$ cat src/rtl/bus_arbiter_mux_if.sv
// Shared-bus bundle between the bus controller and its sources/consumer.
// The slave modport is the controller side; master is the driving environment.
interface bus_arbiter_mux_if #(
    parameter int unsigned WIDTH = 8,
    parameter int unsigned NSRC  = 8,
    parameter int unsigned SEL_W = $clog2(NSRC)
);
    logic [NSRC*WIDTH-1:0] src_data;
    logic                  arb_en;
    logic [SEL_W-1:0]      select;
    logic [NSRC-1:0]       req;
    logic [WIDTH-1:0]      out;
    logic                  out_valid;
    logic [NSRC-1:0]       grant;
    logic [SEL_W-1:0]      owner;

    modport master (
        output src_data, arb_en, select, req,
        input  out, out_valid, grant, owner
    );

    modport slave (
        input  src_data, arb_en, select, req,
        output out, out_valid, grant, owner
    );
endinterface

$ cat src/rtl/bus_arbiter_mux.sv
// Registered common-bus controller: drives one bus from NSRC sources either by a
// direct select index or by round-robin arbitration with a bounded hold time.
module bus_arbiter_mux #(
    parameter int unsigned WIDTH    = 8,
    parameter int unsigned NSRC     = 8,
    parameter int unsigned SEL_W    = $clog2(NSRC),
    parameter int unsigned MAX_HOLD = 4
) (
    input  logic             clk,
    input  logic             reset,
    bus_arbiter_mux_if.slave bus
);

    // A 1-bit counter still works for MAX_HOLD=1 (it simply stays at 0).
    localparam int unsigned     HOLD_W   = (MAX_HOLD > 1) ? $clog2(MAX_HOLD) : 1;
    localparam logic [HOLD_W-1:0] HOLD_LIM = HOLD_W'(MAX_HOLD - 1);
    localparam logic [SEL_W-1:0]  LAST_SRC = SEL_W'(NSRC - 1);

    typedef enum logic [0:0] {StIdle, StOwned} state_e;

    state_e              state_q, state_d;
    logic [SEL_W-1:0]    owner_q, owner_d;
    logic [SEL_W-1:0]    rr_ptr_q, rr_ptr_d;
    logic [HOLD_W-1:0]   hold_cnt_q, hold_cnt_d;
    logic                valid_q, valid_d;
    logic [WIDTH-1:0]    out_q, out_d;
    logic [NSRC-1:0]     grant_q, grant_d;

    logic [WIDTH-1:0]    src_arr [NSRC];
    logic [NSRC-1:0]     cand;
    logic                cand_any;
    logic [SEL_W-1:0]    cand_idx;
    logic [SEL_W-1:0]    scan_idx;
    logic                sel_ok;
    logic                owner_req;

    for (genvar g = 0; g < NSRC; g++) begin : g_src
        assign src_arr[g] = bus.src_data[g*WIDTH +: WIDTH];
    end

    // Zero-extend before comparing so non-power-of-2 NSRC can reject high indices.
    assign sel_ok    = (32'(bus.select) < NSRC);
    assign owner_req = bus.req[owner_q];

    // Round-robin scan from rr_ptr; the current owner is never its own successor.
    always_comb begin
        cand = bus.req;
        if (state_q == StOwned) begin
            cand[owner_q] = 1'b0;
        end
        cand_any = 1'b0;
        cand_idx = '0;
        scan_idx = '0;
        // Walk offsets high to low so the smallest offset from rr_ptr wins last.
        for (int i = int'(NSRC) - 1; i >= 0; i--) begin
            if (int'(rr_ptr_q) + i >= int'(NSRC)) begin
                scan_idx = SEL_W'(int'(rr_ptr_q) + i - int'(NSRC));
            end else begin
                scan_idx = SEL_W'(int'(rr_ptr_q) + i);
            end
            if (cand[scan_idx]) begin
                cand_any = 1'b1;
                cand_idx = scan_idx;
            end
        end
    end

    // Next-state decode for both modes; all outputs follow owner_d/valid_d.
    always_comb begin
        state_d    = state_q;
        owner_d    = owner_q;
        rr_ptr_d   = rr_ptr_q;
        hold_cnt_d = hold_cnt_q;
        valid_d    = valid_q;

        if (!bus.arb_en) begin
            state_d    = StIdle;
            hold_cnt_d = '0;
            valid_d    = sel_ok;
            owner_d    = sel_ok ? bus.select : '0;
        end else begin
            unique case (state_q)
                StIdle: begin
                    valid_d = 1'b0;
                    owner_d = '0;
                end
                StOwned: begin
                    if (!owner_req) begin
                        state_d = StIdle;
                        valid_d = 1'b0;
                        owner_d = '0;
                    end else begin
                        valid_d = 1'b1;
                        if (hold_cnt_q != HOLD_LIM) begin
                            hold_cnt_d = hold_cnt_q + 1'b1;
                        end
                    end
                end
                default: begin
                    state_d = StIdle;
                    valid_d = 1'b0;
                    owner_d = '0;
                end
            endcase

            // New grant: from idle, on release, or on forced rotation at the hold limit.
            if (cand_any && (state_q == StIdle || !owner_req || hold_cnt_q == HOLD_LIM)) begin
                state_d    = StOwned;
                owner_d    = cand_idx;
                valid_d    = 1'b1;
                hold_cnt_d = '0;
                rr_ptr_d   = (cand_idx == LAST_SRC) ? '0 : cand_idx + 1'b1;
            end
        end

        // Data is re-sampled every cycle so a live source change shows up one cycle later.
        out_d   = valid_d ? src_arr[owner_d] : '0;
        grant_d = valid_d ? (NSRC'(1) << owner_d) : '0;
    end

    // Arbiter FSM and registered bus outputs; reset wins over everything.
    always_ff @(posedge clk) begin
        if (reset) begin
            state_q    <= StIdle;
            owner_q    <= '0;
            rr_ptr_q   <= '0;
            hold_cnt_q <= '0;
            valid_q    <= 1'b0;
            out_q      <= '0;
            grant_q    <= '0;
        end else begin
            state_q    <= state_d;
            owner_q    <= owner_d;
            rr_ptr_q   <= rr_ptr_d;
            hold_cnt_q <= hold_cnt_d;
            valid_q    <= valid_d;
            out_q      <= out_d;
            grant_q    <= grant_d;
        end
    end

    assign bus.out       = out_q;
    assign bus.out_valid = valid_q;
    assign bus.grant     = grant_q;
    assign bus.owner     = owner_q;

endmodule

$ cat src/flat_wrapper.sv
// flat-port wrapper written by rule: the top's interface ports become plain ports
module bus_arbiter_mux_flat 
#(
    parameter int unsigned WIDTH    = 8,
    parameter int unsigned NSRC     = 8,
    parameter int unsigned SEL_W    = $clog2(NSRC),
    parameter int unsigned MAX_HOLD = 4
)
  (clk, reset, bus_src_data, bus_arb_en, bus_select, bus_req, bus_out, bus_out_valid, bus_grant, bus_owner);
  bus_arbiter_mux_if #(.WIDTH(WIDTH), .NSRC(NSRC), .SEL_W(SEL_W)) bus_i ();
  input  logic clk;
  input  logic reset;
  input wire logic [$bits(bus_i.src_data)-1:0] bus_src_data;
  input wire logic [$bits(bus_i.arb_en)-1:0] bus_arb_en;
  input wire logic [$bits(bus_i.select)-1:0] bus_select;
  input wire logic [$bits(bus_i.req)-1:0] bus_req;
  output wire logic [$bits(bus_i.out)-1:0] bus_out;
  output wire logic [$bits(bus_i.out_valid)-1:0] bus_out_valid;
  output wire logic [$bits(bus_i.grant)-1:0] bus_grant;
  output wire logic [$bits(bus_i.owner)-1:0] bus_owner;
  assign bus_i.src_data = bus_src_data;
  assign bus_i.arb_en = bus_arb_en;
  assign bus_i.select = bus_select;
  assign bus_i.req = bus_req;
  assign bus_out = bus_i.out;
  assign bus_out_valid = bus_i.out_valid;
  assign bus_grant = bus_i.grant;
  assign bus_owner = bus_i.owner;
  bus_arbiter_mux #(.WIDTH(WIDTH), .NSRC(NSRC), .SEL_W(SEL_W), .MAX_HOLD(MAX_HOLD)) u_core (.clk(clk), .reset(reset), .bus(bus_i));
endmodule
$ cat config.mk
export PLATFORM = asap7
export DESIGN_NAME = bus_arbiter_mux_flat
export DESIGN_NICKNAME = d
export VERILOG_FILES = /design/src/rtl/bus_arbiter_mux_if.sv /design/src/rtl/bus_arbiter_mux.sv /design/src/flat_wrapper.sv
export SDC_FILE = /design/constraint.sdc
export NUM_CORES = 1
export LEC_CHECK = 0
export ABC_AREA = 1
export BUFFER_PORTS_ARGS = -buffer_cell BUFx2_ASAP7_75t_R
export CORE_MARGIN = 1.5
export CORE_UTILIZATION = 40
export CORNER = TC
export CTS_BUF_LIST = BUFx8_ASAP7_75t_R BUFx16f_ASAP7_75t_R
export CTS_CLUSTER_SIZE = 40
export DETAILED_ROUTE_END_ITERATION = 8
export GPL_TIMING_DRIVEN = 0
export PLACE_DENSITY = 0.64
export SLEW_MARGIN = 20
export SYNTH_ARGS = -nofsm -noshare
export SYNTH_HDL_FRONTEND = slang
export SYNTH_SLANG_ARGS = --single-unit
$ cat constraint.sdc
# times in ps, capacitances in fF
create_clock -name clk -period 500 [get_ports clk]
set_input_delay 25 -clock clk [delete_from_list [all_inputs] [get_ports clk]]
set_output_delay 25 -clock clk [all_outputs]
set_load 3 [all_outputs]
==> results.sh, run 1 <==
export IMPL_syn_area_sq_um=53.1
export IMPL_finalHoldViolations=0
export IMPL_synth_async_reset_ratio=0
export IMPL_setup_viol=0
export IMPL_h_tree_depth=1
export IMPL_hold_depth=2
export IMPL_pre_cts_slack_ps=-38.6
export IMPL_synth_top_area_share=0.178
export IMPL_p_int_uw=359
export IMPL_outcome="completed"
export IMPL_slowest_stage="DFFHQNx1"
export IMPL_pwr_share_clk=0.053
export IMPL_period_minus_slack_ps=482
export IMPL_p_per_area_mw_per_mm2=11700
export IMPL_synth_top_flop_cell="DFFHQNx1"
export IMPL_path_max_fanout=8
export IMPL_ios=98
export IMPL_comb_power_share=0.824
export IMPL_synth_nets=564
export IMPL_finalNonFillerCells=700
export IMPL_dp_cells=667
export IMPL_relSlewSlack=0.784
export IMPL_ff2ff_setup_slack_ps=18
export IMPL_seq_power_share=0.123
export IMPL_min_path_type="in2reg"
export IMPL_ys_seq_area_frac=0.143
export IMPL_dpl_hpwl_microns=1090
export IMPL_layout_nets=695
export IMPL_crit_buf_inv=4
export IMPL_cts_sink_count=26
export IMPL_synth_common_cells="NAND2x1 (97), AOI21x1 (81), INVx1 (59), OAI21x1 (59), NAND3x1 (35)"
export IMPL_worstPathRequired_ps=536
export IMPL_gr_usage_all_layers=0.0725
export IMPL_synth_cells=486
export IMPL_cts_tree="built"
export IMPL_worst_slack_ps=18.0
export IMPL_grt_first_pass_wirelength_microns=2020
export IMPL_final_antenna_net_count=0
export IMPL_min_to="u_core.state_q"
export IMPL_fmax_mhz=2070
export IMPL_syn_avg_cell_area_sq_um=0.109
export IMPL_clock_root_buffer="BUFx8"
export IMPL_ys_types=25
export IMPL_num_vias=4489
export IMPL_r2r_start="u_core.bus.owner[1]"
export IMPL_final_util=0.513
export IMPL_n_antenna_cell=0
export IMPL_critPathTopFamily="simple AND/OR/NAND/NOR gates"
export IMPL_cts_made_buffers=3
export IMPL_io_buffers=97
export IMPL_worst_r2r_cell_count=19
export IMPL_clock_path_buffers=2
export IMPL_wl_per_cell_microns=1.85
export IMPL_drc=0
export IMPL_drt_wl_total_microns=1300
export IMPL_yosysMostFrequentCell="NAND2x1"
export IMPL_ys_ff_latch=26
export IMPL_die_w_microns=14.5
export IMPL_n_fill_cell=733
export IMPL_crit_path_end_kind="register"
export IMPL_drive_above_1_share=0.352
export IMPL_initial_utilization=0.407
export IMPL_routabilityCongestion=0.529
export IMPL_dieArea_sq_um=211
export IMPL_grt_pass1_vias=4211
export IMPL_die_h_microns=14.5
export IMPL_core_area_sq_um=130
export IMPL_period_share=0.964
export IMPL_crit_arrival_ps=518
export IMPL_clock_skew_ps=2.21
export IMPL_initialDrtViolationCount=70
export IMPL_power_switching_uw=426
export IMPL_tightestPinTransition_ps=69.0
export IMPL_ir_drop_uv=2880
export IMPL_yosysTopAreaCell="AOI21x1"
export IMPL_clock_latency_ps=46
export IMPL_drv_cap=0
export IMPL_grt_max_degree=16
export IMPL_cp_slowest_stage_delay_ps=50
export IMPL_synthTopCellsByArea="AOI21x1 (18%), NAND2x1 (16%), DFFHQNx1 (14%), OAI21x1 (13%), NAND3x1 (11%)"
export IMPL_avgViaCountPerCell=6.41
export IMPL_cp_cell_sequence="BUFx3 -> INVx2 -> NAND2x1 -> OAI21x1 -> NAND2x1 -> AOI21x1 -> OAI21x1 -> NAND2x2 -> NAND3x1 -> OAI21x1 -> AND2x2 -> AOI21x1 -> BUFx4f -> NAND2x2 -> BUFx3 -> NAND2x1 -> AOI21x1 -> OAI21x1 -> NAND2x1"
export IMPL_worstSetupPathType="reg2reg"
export IMPL_path_clk_slew_ps=18
export IMPL_yosysWarnings=1
export IMPL_placementRows=42
export IMPL_area_growth_pct=26.1
export IMPL_swShare=0.542
export IMPL_gr_total_overflow=0
export IMPL_slew_violations=0
export IMPL_r2r_end="u_core.bus.out[4]"
export IMPL_drtPass1Iterations=4
export IMPL_cellLeakagePower_nw=53.3
export IMPL_crit_path_start_kind="register"
export IMPL_hold_start="bus_arb_en"
==> layout by cell type (no fill, tap or decap), drive strengths merged <==
cell | netlist | routed
OR4 | 1 | 1
NOR2 | 34 | 34
XOR2 | 6 | 6
AO22 | 1 | 1
AND2 | 22 | 22
OA21 | 9 | 9
BUF | 29 | 158
AOI211 | 1 | 1
NAND3 | 36 | 36
AND3 | 5 | 5
OAI21 | 59 | 59
AOI22 | 1 | 1
AO21 | 11 | 11
NAND2 | 99 | 99
OA211 | 2 | 2
DFFHQN | 26 | 26
AOI21 | 81 | 81
INV | 63 | 64
==> sequential cells by signal, summed over array words and instances (netlist names) <==
register              cells
u_core.bus.out_valid      1
u_core.bus.owner          3
u_core.state_q            1
u_core.rr_ptr_q           3
u_core.bus.out            8
u_core.bus.grant          8
u_core.hold_cnt_q         2
==> worst max-delay path by stage <==
stage / cells past startpoint / end / startpoint / slack [ps]
finish: 19 / u_core.bus.out[4] / u_core.bus.owner[1] / 18
global route: 19 / u_core.bus.out[2] / u_core.bus.owner[1] / -0.02
CTS: 18 / u_core.bus.out[3] / u_core.rr_ptr_q[0] / 1
detailed placement: 17 / u_core.bus.out[3] / u_core.state_q / -39
global placement: 17 / u_core.bus.out[3] / u_core.state_q / -33
floorplan: 17 / u_core.bus.out[0] / u_core.state_q / 16
==> logic make-up (layout without fill, tap and decap cells) <==
| group | after synthesis | after routing | synth area share |
|---|---|---|---|
| buf+inv | 92 | 222 | 0.100 |
| xor+xnor | 6 | 6 | 0.0181 |
| compound gates | 165 | 165 | 0.356 |
| flops | 26 | 26 | 0.143 |
| simple gates | 197 | 197 | 0.383 |
==> power by group through the flow <==
stage,clock network [mW],logic [mW],registers (mW)
after floorplan,0,0.517,0.0991
after global placement,0,0.593,0.0996
after detailed placement,0,0.598,0.0996
after CTS,0.0420,0.614,0.0970
after global routing,0.0441,0.679,0.0977
final,0.0415,0.647,0.0969
==> metal layers <==
metal  vias to the layer above  wire length, microns  track usage
M5                           0                   108       0.0341
M3                         242                   610        0.144
M4                          74                    95       0.0165
M2                        2336                   481        0.157
M1                        1837                     -            -
M7                           -                     0            0
M6                           0                     0            0
==> final cells by class <==
type                    count  area (sq um)  share of cell area
plain buffers              29          3.06              0.0458
well taps                  84          2.45              0.0366
clock buffers               3         0.525             0.00785
flip-flops and latches     26          7.58               0.113
inverters                  63          2.89              0.0432
repair buffers            126          9.80               0.147
clock inverters             1        0.0729             0.00109
multi-input cells         368          40.5               0.606
==> stage by stage <==
stage	hold slack (ps)	setup TNS (ps)	power [mW]	area (sq um)
floorplan	22.4	0	0.617	53.1
global placement	47.0	-386	0.693	62.6
detailed placement	48.1	-465	0.698	62.6
CTS	3.95	0	0.753	64.3
global route	4.05	-0.0228	0.820	66.9
finish	3.72	0	0.785	66.9
==> repair_timing <==
action / CTS / global route
endpoints found under the setup margin: 16 / 16
hold buffers: 1 / 0
setup buffers: 7 / 18
hold endpoints to repair: 1 / 0
gates cloned: 0 / 3
pin swaps: 4 / 16
resized for setup: 15 / 26
No activity file was read; power rests on OpenSTA's default activity.
==> inputs of run 2 (changes only) <==
Settings changed: ABC_AREA 1 to unset, CAP_MARGIN set to 20, HOLD_SLACK_MARGIN set to 12.0, PLACE_DENSITY 0.64 to 0.67.
==> run 2 against run 1 <==
  * The flow now finishes with violations (setup timing)
  * Hold slack improved by 8.3 ps
  * Via count shrank 18%
  * Synthesized cell count down 35%
  * First-iteration DRC count grew 140%
  * Clock skew up 1.0 ps
  * Non-clock buffer count decreased by 20
  * Register-to-register slack worse by 37 ps
  * Die area decreased by 24%
  * Final cell count fell by 28%
  * Wire length decreased by 18%
  * Sequential cell count unchanged
==> results.sh, run 2 <==
export IMPL_dieArea_sq_um=160
export IMPL_clock_path_buffers=2
export IMPL_worstPathRequired_ps=542
export IMPL_dpl_hpwl_microns=871
export IMPL_ios=98
export IMPL_layout_nets=512
export IMPL_tightestPinTransition_ps=72.1
export IMPL_grt_max_degree=16
export IMPL_synthTopCellsByArea="DFFHQNx1 (20%), AO221x1 (9.0%), AO22x1 (7.1%), AND2x2 (6.1%), AO32x1 (6.0%)"
export IMPL_cts_tree="built"
export IMPL_wl_m3_microns=489
export IMPL_ys_types=36
export IMPL_pre_cts_slack_ps=-46.3
export IMPL_grt_first_pass_wirelength_microns=1660
export IMPL_final_common_cell="BUFx2"
export IMPL_die_h_microns=12.6
export IMPL_synth_nets=392
export IMPL_drive_above_1_share=0.543
export IMPL_clock_skew_ps=3.25
export IMPL_yosys_area_share_simple=0.219
export IMPL_yosysMostFrequentCell="INVx1"
export IMPL_violations="setup timing"
export IMPL_crit_arrival_ps=561
export IMPL_core_area_sq_um=90.8
export IMPL_final_antenna_net_count=0
export IMPL_ys_ff_latch=26
export IMPL_ir_drop_uv=2800
export IMPL_ys_seq_area_frac=0.204
export IMPL_min_path_type="in2reg"
export IMPL_worstSetupPathType="reg2reg"
export IMPL_grt_pass1_vias=3418
export IMPL_drtPass1Iterations=4
export IMPL_gr_total_overflow=0
export IMPL_gr_usage_all_layers=0.0778
export IMPL_initial_utilization=0.409
export IMPL_path_max_fanout=8
export IMPL_yosys_area_share_xor_xnor=0.0173
export IMPL_fmax_mhz=1930
export IMPL_n_fill_cell=550
export IMPL_finalHoldViolations=0
export IMPL_yosysTopAreaCell="DFFHQNx1"
export IMPL_slew_violations=0
export IMPL_yosysWarnings=1
export IMPL_cts_sink_count=26
export IMPL_hold_ws_ps=12.0
export IMPL_m4_wirelength_microns=89
export IMPL_period_minus_slack_ps=519
export IMPL_num_vias=3676
export IMPL_crit_path_start_kind="register"
export IMPL_setup_viol=8
export IMPL_die_w_microns=12.6
export IMPL_synth_comb_area_leader="compound AO/OA/AOI/OAI gates"
export IMPL_cts_made_buffers=3
export IMPL_synth_common_cells="INVx1 (37), AND2x2 (26), DFFHQNx1 (26)"
export IMPL_initialDrtViolationCount=170
export IMPL_syn_area_sq_um=37.2
export IMPL_period_share=1.04
export IMPL_relSlewSlack=0.775
export IMPL_area_growth_pct=32.1
export IMPL_drt_wl_total_microns=1070
export IMPL_placementRows=35
export IMPL_routabilityCongestion=0.576
export IMPL_synth_async_reset_ratio=0
export IMPL_wl_per_cell_microns=2.12
export IMPL_synth_top_area_share=0.204
export IMPL_cellLeakagePower_nw=41.0
export IMPL_worst_slack_ps=-19.3
export IMPL_clock_root_buffer="BUFx8"
export IMPL_io_buffers=96
export IMPL_outcome="finished, violations left"
export IMPL_wl_m2_microns=380
export IMPL_synth_top_flop_cell="DFFHQNx1"
export IMPL_synth_cells=314
export IMPL_rsz0062_at_grt="yes"
export IMPL_h_tree_depth=1
export IMPL_synth_adder_area_share=0
export IMPL_n_antenna_cell=0
export IMPL_synth_compound_gate_area_share=0.462
export IMPL_syn_avg_cell_area_sq_um=0.118
export IMPL_final_cell_mix="BUFx2 (107), INVx1 (37), AND2x2 (26)"
export IMPL_clock_latency_ps=47
export IMPL_avgViaCountPerCell=7.31
export IMPL_drv_cap=0
export IMPL_drc=0
export IMPL_crit_path_end_kind="register"
export IMPL_p_per_area_mw_per_mm2=11500
export IMPL_path_clk_slew_ps=20
run 2: metrics by stage:
| step | total power, mW | cell area, sq um | instances | util | setup TNS (ps) |
|---|---|---|---|---|---|
| final | 0.566 | 49.1 | 503 | 0.540 | -139 |
| after global routing | 0.587 | 49.1 | 503 | 0.540 | -214 |
| after CTS | 0.544 | 48.2 | 496 | 0.531 | -123 |
| after detailed placement | 0.485 | 46.2 | 480 | 0.509 | -396 |
| after global placement | 0.484 | 46.2 | 480 | 0.509 | -364 |
| after floorplan | 0.424 | 37.2 | 314 | - | -53.0 |
run 2: what timing repair did:
action,in CTS,in global routing
setup buffers,12,7
endpoints found under the setup margin,12,9
gates resized for setup,15,9
endpoints found under the hold margin,3,0
hold buffers,1,0
pin swaps,18,9
run 2: cell families after synthesis:
group,after synthesis
compound gates,133
flops,26
buf+inv,61
simple gates,90
xor+xnor,4
run 2: critical path, stage by stage (launching register included):
cell and delay, ps:
DFFHQNx2 73, INVx4 15, OR4x1 50, AO32x1 43
AO32x2 45, OA21x2 26, OR4x1 42, OA22x2 30
AO21x1 28, OA211x2 44, BUFx6f 22, AO22x1 27
AO221x1 33, AO32x1 31
run 2: worst paths after layout:
check,start,endpoint,slack [ps],cells past startpoint
hold reg to reg,u_core.hold_cnt_q[1],u_core.hold_cnt_q[1],79,3
hold / removal,reset,u_core.rr_ptr_q[2],12,3
setup reg to reg,u_core.bus.owner[2],u_core.bus.out[5],-19,13
setup / recovery,u_core.bus.owner[2],u_core.bus.out[5],-19,13
run 2: routing by layer:
metal / part of all wire / GRT usage
M6: 0 / 0
M3: 0.46 / 0.151
M5: 0.10 / 0.0470
M7: 0 / 0
M4: 0.083 / 0.0101
M2: 0.36 / 0.172
run 2: power by group:
group | switching, mW | internal, mW
clock | 0.0191 | 0.0214
combinational | 0.209 | 0.220
sequential | 0.00635 | 0.0892
run 2: cell type report:
type,instances,area (sq um),area share
multi-input cells,227,26.4,0.538
repair buffers,116,8.79,0.179
flip-flops and latches,26,7.60,0.155
well taps,70,2.04,0.0416
inverters,41,1.94,0.0395
plain buffers,19,1.69,0.0345
clock buffers,3,0.525,0.0107
clock inverters,1,0.0729,0.00149
==> inputs of run 3 (changes only) <==
Settings changed: PLACE_DENSITY 0.67 to unset, PLACE_DENSITY_LB_ADDON set to 0.2.
==> run 3 against run 2 <==
  * The flow still finishes with violations (setup timing)
  * Sequential share of layout area is 0.13 points higher
  * Count of clock-buffer cells in the layout stayed put
  * Global-route usage is 0.27 points lower
  * Maximum frequency is 0.70% lower
  * Power is 2.5% lower
  * Wire length is 3.2% lower
  * Critical path depth is 1 higher
  * Via count is 1.7% higher
  * First-iteration DRC count is 12% lower
  * Register-to-register slack worse by 4 ps
  * Hold slack better by 2.2 ps
  * Critical endpoint unchanged
  * Largest power group unchanged
==> results.sh, run 3 (same netlist as run 2, synthesis figures left out) <==
export IMPL_rsz0062_at_grt="yes"
export IMPL_area_growth_pct=31.0
export IMPL_setup_viol=8
export IMPL_violations="setup timing"
export IMPL_h_tree_depth=1
export IMPL_period_minus_slack_ps=523
export IMPL_wl_m2_microns=384
export IMPL_seq_power_share=0.173
export IMPL_gr_total_overflow=0
export IMPL_drv_cap=0
export IMPL_cp_slowest_stage_delay_ps=56
export IMPL_final_util=0.536
export IMPL_final_cell_mix="BUFx2 (106), INVx1 (37), AND2x2 (26)"
export IMPL_avgViaCountPerCell=7.49
export IMPL_routabilityCongestion=0.554
export IMPL_initialDrtViolationCount=150
export IMPL_hold_ws_ps=14.2
export IMPL_worst_slack_ps=-23.0
export IMPL_p_per_area_mw_per_mm2=11300
export IMPL_wl_per_cell_microns=2.07
export IMPL_relSlewSlack=0.762
export IMPL_comb_power_share=0.758
export IMPL_path_max_fanout=8
export IMPL_n_antenna_cell=0
export IMPL_die_h_microns=12.6
export IMPL_swShare=0.417
export IMPL_core_area_sq_um=90.8
export IMPL_period_share=1.05
export IMPL_ios=98
export IMPL_pwr_share_clk=0.068
export IMPL_groute_layer_m2_usage=0.174
export IMPL_cellLeakagePower_nw=40.4
export IMPL_wl_m3_microns=457
export IMPL_crit_buf_inv=3
export IMPL_finalHoldViolations=0
export IMPL_dpl_hpwl_microns=844
export IMPL_grt_use_m4=0.0106
export IMPL_outcome="finished, violations left"
export IMPL_m4_wirelength_microns=96
export IMPL_crit_arrival_ps=564
export IMPL_crit_path_end_kind="register"
export IMPL_io_buffers=96
export IMPL_final_common_cell="BUFx2"
export IMPL_slew_violations=0
export IMPL_drt_wl_total_microns=1030
export IMPL_layout_nets=509
export IMPL_p_int_uw=321
export IMPL_drc=0
export IMPL_setup_tns_ps=-166
export IMPL_gr_usage_all_layers=0.0751
export IMPL_tightestPinTransition_ps=76.3
export IMPL_finalPower_uw=551
export IMPL_drive_above_1_share=0.517
export IMPL_drtPass1Iterations=4
export IMPL_path_clk_slew_ps=16
export IMPL_clock_latency_ps=45
export IMPL_fmax_mhz=1910
export IMPL_clock_root_buffer="BUFx8"
export IMPL_cts_sink_count=26
export IMPL_grt_pass1_vias=3377
export IMPL_final_antenna_net_count=0
export IMPL_grtUsagem3=0.142
export IMPL_clock_skew_ps=1.90
export IMPL_min_path_type="in2reg"
export IMPL_slowest_stage="DFFHQNx1"
export IMPL_cts_made_buffers=3
export IMPL_grt_max_degree=14
export IMPL_initial_utilization=0.409
export IMPL_ir_drop_uv=3100
export IMPL_placementRows=35
export IMPL_cts_tree="built"
export IMPL_clock_path_buffers=2
export IMPL_crit_path_start_kind="register"
export IMPL_cp_cell_sequence="BUFx6f -> INVx4 -> OR4x1 -> AO221x1 -> OA211x2 -> AO21x2 -> OR4x1 -> OA22x2 -> AO21x1 -> OA211x2 -> BUFx6f -> AO22x1 -> AO221x1 -> AO32x1"
export IMPL_critPathTopFamily="compound AO/OA/AOI/OAI gates"
export IMPL_power_switching_uw=230
export IMPL_top_usage_layer="M2"
export IMPL_num_vias=3738
export IMPL_worstPathRequired_ps=541
export IMPL_grt_first_pass_wirelength_microns=1630
export IMPL_dieArea_sq_um=160
export IMPL_worstSetupPathType="reg2reg"
export IMPL_n_fill_cell=518
export IMPL_die_w_microns=12.6
run 3: changes by cell type in the layout (fill, tap and decap cells not counted), sizes merged:
cell and change:
INV -1, BUF -3
run 3: final cells by class:
| type | instances | area (sq um) | share of cell area |
|---|---|---|---|
| inverters | 41 | 1.94 | 0.0398 |
| flip-flops and latches | 26 | 7.60 | 0.156 |
| well taps | 70 | 2.04 | 0.0419 |
| multi-input cells | 227 | 26.3 | 0.540 |
| repair buffers | 112 | 8.50 | 0.175 |
| plain buffers | 20 | 1.79 | 0.0368 |
| clock buffers | 3 | 0.525 | 0.0108 |
run 3: metrics by stage:
stage               area [sq um]  setup WS, ps  cells
finish                      48.7         -23.0    499
global route                48.7         -32.7    499
CTS                         48.2         -19.3    495
detailed placement          46.2         -47.2    480
global placement            46.2         -44.8    480
floorplan                   37.2         -6.63    314
run 3: what timing repair did:
item,in CTS,in global routing
resized for setup,13,3
hold buffers,1,0
setup buffers,11,4
setup endpoints to repair,13,14
pin swaps,9,2
endpoints found under the hold margin,3,0
run 3: path summary, 6_finish.rpt:
check / from / to / slack (ps) / cells past startpoint
setup / recovery: u_core.bus.owner[0] / u_core.bus.out[5] / -23 / 14
hold / removal: reset / u_core.rr_ptr_q[2] / 14 / 3
hold reg to reg: u_core.hold_cnt_q[1] / u_core.hold_cnt_q[1] / 79 / 3
setup reg to reg: u_core.bus.owner[0] / u_core.bus.out[5] / -23 / 14
run 3: power groups by stage:
stage	logic [mW]	clock network, mW	registers, mW
after floorplan	0.327	0	0.0971
after global placement	0.386	0	0.0978
after detailed placement	0.388	0	0.0979
after CTS	0.405	0.0379	0.0957
after global routing	0.436	0.0392	0.0964
final	0.418	0.0377	0.0955
run 3: tightest hold or removal path, stage by stage:
cell    delay, ps
BUFx2          13
BUFx2          22
NOR2x1         13
run 3: metal layers:
layer / up-vias / part of all wire
M1: 1427 / -
M2: 1901 / 0.37
M3: 315 / 0.44
M4: 95 / 0.093
M5: 0 / 0.093
M6: 0 / 0
M7: - / 0
